--- src/rtl/m1_tt_sweeper.sv ---
// Truth-table sweeper: drives all input vectors into an external function,
// captures its response after LAT cycles and compares against a golden table.
module m1_tt_sweeper #(
   parameter  int N_IN = 6,
   parameter  int LAT  = 1,
   localparam int TT_W = 2**N_IN
) (
   input  logic            clk,
   input  logic            rst,
   input  logic            start_i,
   input  logic            abort_i,
   input  logic [TT_W-1:0] exp_tt_i,
   output logic [N_IN-1:0] x_o,
   input  logic            y_i,
   output logic            busy_o,
   output logic            done_o,
   output logic            aborted_o,
   output logic [TT_W-1:0] tt_o,
   output logic [N_IN:0]   ones_o,
   output logic            mismatch_o,
   output logic [N_IN-1:0] first_bad_o
);

   localparam int D = (LAT == 0) ? 1 : LAT;

   typedef enum logic [1:0] {IDLE, SWEEP, DRAIN, DONE} state_t;

   state_t          state, nxt;
   logic [N_IN:0]   idx;
   logic [D-1:0]    dv;
   logic [N_IN-1:0] dk [D];
   logic            issue, last, pend;
   logic            accept, abort_act;
   logic            cap_v, cap;
   logic [N_IN-1:0] cap_k;

   assign issue = (state == SWEEP);
   assign last  = (idx == (N_IN+1)'(TT_W-1));

   // With LAT=0 the issued tag is captured on the same edge it is issued.
   generate
      if (LAT == 0) begin : g_lat0
         assign cap_v = issue;
         assign cap_k = idx[N_IN-1:0];
      end else begin : g_latn
         assign cap_v = dv[D-1];
         assign cap_k = dk[D-1];
      end
   endgenerate

   assign cap = cap_v && !abort_act;

   // Tags still in flight beyond the one emerging this cycle.
   always_comb begin
      pend = 1'b0;
      for (int i = 0; i < D-1; i++) pend = pend | dv[i];
   end

   always_ff @(posedge clk or posedge rst) begin
      if (rst) state <= IDLE;
      else     state <= nxt;
   end

   always_comb begin
      nxt       = state;
      accept    = 1'b0;
      abort_act = 1'b0;
      unique case (state)
         IDLE: begin
            if (start_i) begin
               accept = 1'b1;
               nxt    = SWEEP;
            end
         end
         SWEEP: begin
            if (abort_i) begin
               abort_act = 1'b1;
               nxt       = IDLE;
            end else if (last) begin
               nxt = (LAT == 0) ? DONE : DRAIN;
            end
         end
         DRAIN: begin
            if (abort_i) begin
               abort_act = 1'b1;
               nxt       = IDLE;
            end else if (!pend) begin
               nxt = DONE;
            end
         end
         DONE:    nxt = IDLE;
         default: nxt = IDLE;
      endcase
   end

   always_ff @(posedge clk or posedge rst) begin
      if (rst) begin
         idx         <= '0;
         dv          <= '0;
         for (int i = 0; i < D; i++) dk[i] <= '0;
         tt_o        <= '0;
         ones_o      <= '0;
         mismatch_o  <= 1'b0;
         first_bad_o <= '0;
         aborted_o   <= 1'b0;
      end else begin
         aborted_o <= abort_act;
         if (abort_act) begin
            dv <= '0;
         end else begin
            dv[0] <= issue;
            for (int i = 1; i < D; i++) dv[i] <= dv[i-1];
         end
         dk[0] <= idx[N_IN-1:0];
         for (int i = 1; i < D; i++) dk[i] <= dk[i-1];
         if (accept) begin
            idx         <= '0;
            tt_o        <= '0;
            ones_o      <= '0;
            mismatch_o  <= 1'b0;
            first_bad_o <= '0;
         end else begin
            if (issue && !abort_act && !last) idx <= idx + 1'b1;
            if (cap) begin
               tt_o[cap_k] <= y_i;
               ones_o      <= ones_o + (N_IN+1)'(y_i);
               if ((y_i != exp_tt_i[cap_k]) && !mismatch_o) begin
                  mismatch_o  <= 1'b1;
                  first_bad_o <= cap_k;
               end
            end
         end
      end
   end

   assign x_o    = (state == IDLE) ? '0 : idx[N_IN-1:0];
   assign busy_o = (state == SWEEP) || (state == DRAIN);
   assign done_o = (state == DONE);

endmodule

--- config.mk ---
export PLATFORM = ihp-sg13g2
export DESIGN_NAME = m1_tt_sweeper
export DESIGN_NICKNAME = d
export VERILOG_FILES = /design/src/rtl/m1_tt_sweeper.sv
export SDC_FILE = /design/constraint.sdc
export NUM_CORES = 1
export LEC_CHECK = 0
export BUFFER_PORTS_ARGS = -buffer_cell sg13g2_buf_4
export CORE_MARGIN = 25
export CORE_UTILIZATION = 36
export DETAILED_ROUTE_END_ITERATION = 16
export SETUP_SLACK_MARGIN = 0.02
export SLEW_MARGIN = 15
export SYNTH_ARGS = -nofsm -noshare
export SYNTH_HDL_FRONTEND = slang
export SYNTH_SLANG_ARGS = --single-unit
--- constraint.sdc ---
create_clock -name clk -period 2.55 [get_ports clk]
set_input_delay 0.6375 -clock clk [delete_from_list [all_inputs] [get_ports clk]]
set_output_delay 0.6375 -clock clk [all_outputs]
set_load 0.03 [all_outputs]
==> results of run 1 <==
[metrics by stage]
stage / util [%] / area [sq um] / cells
4_1_cts: 48.2 / 12300 / 736
3_5_place_dp: 45.2 / 11500 / 718
6_report: 48.2 / 12300 / 736
2_1_floorplan: - / 9360 / 556
5_1_grt: 48.2 / 12300 / 736
3_3_place_gp: 45.2 / 11500 / 718
[state kept, by name, summed over array words and instances, names as in the netlist]
signal and count:
tt_o 64, mismatch_o 1, state 2, idx 7, ones_o 7, cap_v 1, aborted_o 1, cap_k 6
first_bad_o 6
[power by group]
group | switching, uW | internal [uW]
sequential | 77.1 | 2160
combinational | 683 | 477
clock | 437 | 939
[layout by cell type (no fill, tap or decap), types with 2 or more instances in the layout]
master and count:
or2_1 5, buf_16 16, o21ai_1 70, nor2_2 4, buf_4 155, a22oi_1 4
nor3_1 5, and3_1 3, nor4_2 2, nand3b_1 2, and2_1 19, buf_1 60
nor2b_1 22, xor2_1 11, a21o_1 3, nand2_1 20, dfrbpq_1 95, nor2_1 23
a21oi_1 73, nand4_1 4, mux4_1 6, nand3_1 71, nand2b_1 15, a221oi_1 6
xnor2_1 3, a21oi_2 2, nor2b_2 2, mux2_1 22, inv_1 9
[area by class of cell]
cell class              instances  area share (%)
flip-flops and latches         95            37.9
inverters                       9           0.414
multi-input cells             398            33.6
clock buffers                  17            6.11
repair buffers                216            22.0
clock inverters                 1          0.0444
[worst register-to-register path, stage by stage (launching register included)]
cell and delay [ns]:
dfrbpq_1 0.28, buf_1 0.22, buf_1 0.16, buf_1 0.16
nor2_1 0.06, a22oi_1 0.10, a21o_1 0.12, a221oi_1 0.09
nor4_2 0.23, mux2_1 0.30, mux2_1 0.17
[logic make-up after synthesis]
| family | count (synthesis) | share of synthesized area, % |
|---|---|---|
| AOI/OAI and AO/OA | 158 | 16.0 |
| xor gates and xnor gates | 14 | 2.17 |
| buffers and inverters | 63 | 6.26 |
| DFF | 95 | 49.7 |
| muxes | 28 | 6.71 |
| and+or+nand+nor | 198 | 19.1 |
[path summary, 6_finish.rpt]
check	cells past startpoint	start	slack, ns	end
hold reg to reg	0	idx[3]	0.24	cap_k[3]
setup reg to reg	10	cap_k[0]	0.54	first_bad_o[1]
setup / recovery	10	cap_k[0]	0.54	first_bad_o[1]
min in group asynchronous	2	rst	0.70	tt_o[61]
max in group asynchronous	5	rst	1.28	first_bad_o[0]
hold / removal	0	idx[3]	0.24	cap_k[3]
[per-layer routing]
metal	part of all wire, %	vias to the layer above	wire length, microns
Metal5	0.22	-	58
Metal4	4.8	8	1270
Metal3	43	174	11200
Metal2	52	2280	13600
Metal1	-	2399	-
[synthesized netlist by cell type (3+ instances only)]
library cell,number
and2_1,19
nor2_2,4
a221oi_1,6
nor2b_1,22
nor3_1,5
buf_1,42
buf_2,6
a21o_1,3
and3_1,3
xor2_1,11
mux2_1,22
or2_1,5
nand2_1,20
xnor2_1,3
mux4_1,6
o21ai_1,70
a22oi_1,4
a21oi_1,73
nor2_1,23
buf_8,3
dfrbpq_1,95
nand2b_1,15
inv_1,8
nand3_1,71
nand4_1,4
==> flow_summary.toml, run 1 <==
[status]
outcome = "complete, but fails checks"
violations = "fanout limit"

[layout]
fillers = 1472
register_area_sq_um = 4650
syn_to_final_growth_pct = 31.1
final_layout_size_suffix_gt1_share_pct = 25.1
diodes = 0
final_nets = 806
multi_input_area_sq_um = 4120

[synth]
syn_nets = 625
netlist_instances = 556
synth_top_area_cell = "dfrbpq_1"
synth.avg_cell_area_sq_um = 16.8
ys.flop_type = "dfrbpq_1"
synth_top_area_share_pct = 49.7
ys_types = 33
yosys_warnings = 1
synthTopCellsByArea = "dfrbpq_1 50%, a21oi_1 7.1%, nand3_1 6.9%"
synth-seq-cells = 95
netlist_area_sq_um = 9360
ys_seq_area_share_pct = 49.7

[detailed_routing]
drc_errors = 0
dr_total_vias = 4861
antenna_left = 0
via_per_inst = 6.60
drt_iter0_drc = 325
finalWirelength_microns = 26100
drt_pass1_iterations = 5
wl_per_cell_microns = 35.5

[global_route]
metal2_usage_pct = 19.3
use_metal3_pct = 12.0
grt_start_max_net_pins = 17
top_usage_layer = "Metal2"
track_usage_pct = 7.71
grt_antenna_before_repair = 0
grt_pass1_wl_microns = 38300
use_metal4_pct = 0.353
first_global_vias = 4898
overflow = 0

[placement]
io_buffers = 155
place_hpwl_microns = 20600
post-place-ws_ns = 0.521
place_congestion = 0.550

[timing]
fin_skew_ns = 0.00437
hold_slack_ns = 0.245
fin_crit_sh_pct = 79.0
setup_viol = 0
slew_viol_final = 0
drv_fanout = 1
max_freq_mhz = 497
worst_slew_pin_slew_ns = 0.541
fin_tns_setup_ns = 0
relSlewSlack_pct = 78.4
setup_ws_ns = 0.536
rsz0062_at_grt = "no"
min_period_ns = 2.01
hold_viol = 0

[setup_path]
cp_top_family = "buffers and inverters"
path_cells = "buf_1, buf_1, buf_1, nor2_1, a22oi_1, a21o_1, a221oi_1, nor4_2, mux2_1, mux2_1"
critPathBufInv = 3
crit_fanout = 8
cp-end-kind = "flip-flop"
slowest_stage = "mux2_1"
crit_arrival_ns = 2.19
slowest_delay_ns = 0.30
critPathKind = "reg -> reg"
crit_top_cell = "buf_1"
start_kind = "flip-flop"
crit_required_ns = 2.73

[clocking]
clockBufferDepth = 2
h-tree-depth = 4
ctsHoldBuffers = 0
cts.clk_slew.worst_paths_ns = 0.03
post_cts_resized = 0
clk_latency_ns = 0.30
clockRootBuffer = "buf_8"
cts_tree = "built"
post-cts-setup-buffer-count = 0
cts_made_buffers = 17
cts_sinks = 95

[die]
taps = 0
io_pins = 156
start_util_pct = 36.8
rows = 42
die_h_microns = 211
die_w_microns = 211
core-area_sq_um = 25500
die_area_sq_um = 44600

[pwr]
cellLeakagePower_uw = 0.913
peakVddDrop_mv = 6.57
p_total_uw = 4770
power_density_nw_per_um2 = 389

[worst_hold_path]
hold_path_class = "reg -> reg"

[flow_run]
max-cap-violations = 0
(Power assumes the default switching activity.)
==> inputs of run 2 (changes only) <==
--- a/config.mk
+++ b/config.mk
@@ -5,6 +5,7 @@
 export SDC_FILE = /design/constraint.sdc
 export NUM_CORES = 1
 export LEC_CHECK = 0
+export ABC_AREA = 1
 export BUFFER_PORTS_ARGS = -buffer_cell sg13g2_buf_4
 export CORE_MARGIN = 25
 export CORE_UTILIZATION = 36
==> constraint.sdc (replaced) <==
create_clock -name clk -period 1.7 [get_ports clk]
set_input_delay 0.425 -clock clk [delete_from_list [all_inputs] [get_ports clk]]
set_output_delay 0.425 -clock clk [all_outputs]
set_load 0.03 [all_outputs]
==> run 2 against run 1 <==
First-iteration DRC count down 46%. The flow still finishes with violations (fanout limit). Global-route usage down 0.22 points. Core utilization up 2.0 points. Largest cell class unchanged. Sequential power up 49%. Non-clock buffer count up 3. Highest routed layer unchanged.
==> flow_summary.toml, run 2 <==
[status]
outcome = "complete, but fails checks"
violations = "fanout limit"

[detailed_routing]
drt_pass1_iterations = 4
drc_errors = 0
finalWirelength_microns = 24100
via_per_inst = 5.95
drt_iter0_drc = 177
dr_total_vias = 4806
antenna_left = 0
wl_per_cell_microns = 29.8

[synth]
syn_nets = 663
synth-seq-cells = 95
ys_seq_area_share_pct = 52.7
netlist_area_sq_um = 8830
netlist_instances = 594
ys.flop_type = "dfrbpq_1"
ys_types = 23
yosys_warnings = 1
synth_top_area_share_pct = 52.7
synthTopCellsByArea = "dfrbpq_1 53%, a21oi_1 13%, nand2_1 9.4%"
synth_most_common_cell = "a21oi_1"
synth_top_area_cell = "dfrbpq_1"
yosys-top-cells-count = "130 x a21oi_1, 115 x nand2_1, 101 x nor2_1, 95 x dfrbpq_1, 32 x nand3_1"
synth.avg_cell_area_sq_um = 14.9

[worst_hold_path]
whs_path_depth = 0
min_from = "idx[2]"
hold_path_class = "reg -> reg"
hold_end = "cap_k[2]"

[placement]
io_buffers = 155
post-place-ws_ns = 0.0374
place_hpwl_microns = 20000
place_congestion = 0.607
dpl_cell_area_sq_um = 11400

[timing]
hold_slack_ns = 0.220
drv_fanout = 1
relSlewSlack_pct = 87.8
worst_slew_pin_slew_ns = 0.305
slew_viol_final = 0
max_freq_mhz = 659
setup_viol = 0
setup_ws_ns = 0.183
min_period_ns = 1.52
fin_crit_sh_pct = 89.2
hold_viol = 0
fin_skew_ns = 0.00608

[die]
core-area_sq_um = 24200
start_util_pct = 36.5
taps = 0
die_area_sq_um = 42700
die_h_microns = 207
rows = 41
die_w_microns = 207
io_pins = 156

[pwr]
power_density_nw_per_um2 = 567
clkPwrFrac_pct = 30.0
pwr-share-seq_pct = 48.3
switching_share_pct = 25.1
power_frac_comb_pct = 21.7
switching_power_uw = 1730
peakVddDrop_mv = 25.3
cellLeakagePower_uw = 0.841
p_total_uw = 6890
intPower_uw = 5150

[setup_path]
start_kind = "flip-flop"
timing.rr.start = "cap_k[0]"
cp-end-kind = "flip-flop"
r2r_slack_ns = 0.18
r2r_end = "first_bad_o[0]"
crit_required_ns = 1.87
reg2reg_depth = 16
crit_arrival_ns = 1.69
crit_fanout = 8
critPathKind = "reg -> reg"

[clocking]
cts_made_buffers = 17
ctsHoldBuffers = 0
clk_latency_ns = 0.30
cts.clk_slew.worst_paths_ns = 0.03
cts_sinks = 95
cts_tree = "built"
h-tree-depth = 4
clockBufferDepth = 2
clockRootBuffer = "buf_8"

[global_route]
grt_start_max_net_pins = 17
track_usage_pct = 7.50
first_global_vias = 4983
overflow = 0
grt_antenna_before_repair = 0
grt_pass1_wl_microns = 35900

[layout]
max_flop_register = "tt_o"
largest_reg_flops = 64
diodes = 0
reg_top3 = "tt_o: 64 flops, idx: 7 flops, ones_o: 7 flops"
final_layout_size_suffix_gt1_share_pct = 27.7
final_nets = 878
syn_to_final_growth_pct = 37.4
layout_commonest_cell = "buf_4"
postLayoutCellArea_sq_um = 12100
layout_common_cells = "158 x buf_4, 130 x a21oi_1, 115 x nand2_1"

[flow_run]
max-cap-violations = 0
-- run 2: cell count changes after synthesis, sizes merged, moves of 11 or more --
cell / delta
nand3: -39
inv: +26
nor2b: -19
buf: -31
nand2: +103
nor3: +24
a21oi: +55
nand2b: -15
and2: -19
nor2: +82
o21ai: -68
mux2: -22
xor2: -11
-- run 2: critical path, stage by stage, from the launching register on --
cell and delay [ns]:
dfrbpq_2 0.24, inv_4 0.06, nor2b_1 0.11, buf_8 0.09, nand2_1 0.04, nand2_1 0.06
nor2_1 0.07, nand2_1 0.07, nand2_1 0.04, nand2_1 0.07, nor2_2 0.10, nand2_2 0.07
nand2_1 0.04, nand3_1 0.12, buf_4 0.12, nand3_1 0.05, nand2_1 0.06
-- run 2: timing repair --
action | 4_1_cts | 5_1_grt
endpoints found under the setup margin | 0 | 7
setup buffers | 0 | 1
gates resized for setup | 0 | 5
-- run 2: per-stage QoR --
stage	TNS (ns)	std cells	utilization, %
final	0	808	50.2
after global routing	-0.0151	808	50.2
after detailed placement	0	789	47.0
after CTS	0	807	50.1
after floorplan	0	594	-
after global placement	0	789	47.0
-- run 2: worst max path at each step --
stage	startpoint	to	slack, ns	depth (start not counted)
3_5_place_dp	cap_k[0]	first_bad_o[2]	0.04	14
5_1_grt	cap_k[0]	first_bad_o[4]	-0.01	16
3_3_place_gp	cap_k[2]	mismatch_o	0.13	13
6_report	cap_k[0]	first_bad_o[0]	0.18	16
2_1_floorplan	rst	aborted_o	0.24	1
4_1_cts	cap_k[0]	first_bad_o[2]	0.03	14
-- run 2: kinds of logic (layout without fill, tap and decap cells) --
family                 Yosys count  in the layout  synth area share [%]
AND/OR/NAND/NOR                308            308                  28.4
AO/OA/AOI/OAI                  132            132                  13.6
flip-flops                      95             95                  52.7
buffers and inverters           58            272                  5.20
XOR/XNOR                         1              1                 0.164
-- run 2: metal layers --
metal / wire [microns] / GRT usage (%) / up-vias / part of all wire, %
Metal1: - / - / 2478 / -
Metal4: 564 / 0.0624 / 6 / 2.3
Metal2: 12300 / 18.4 / 2222 / 51
Metal3: 11200 / 12.2 / 100 / 46
Metal5: 44 / 0 / - / 0.18
-- run 2: layout make-up --
cell class / instances / area [sq um]
Timing Repair Buffer: 219 / 2790
Multi-Input combinational cell: 441 / 3720
Fill cell: 1393 / 12000
Inverter: 35 / 218
Clock inverter: 1 / 5.44
Clock buffer: 17 / 749
Sequential cell: 95 / 4660
-- run 2: power groups by stage --
stage | clock, uW | combinational, uW | sequential (uW)
2_1_floorplan | 0 | 896 | 3370
3_3_place_gp | 0 | 1460 | 3350
3_5_place_dp | 0 | 1490 | 3350
4_1_cts | 2090 | 1500 | 3330
5_1_grt | 2160 | 1670 | 3340
6_report | 2060 | 1490 | 3330
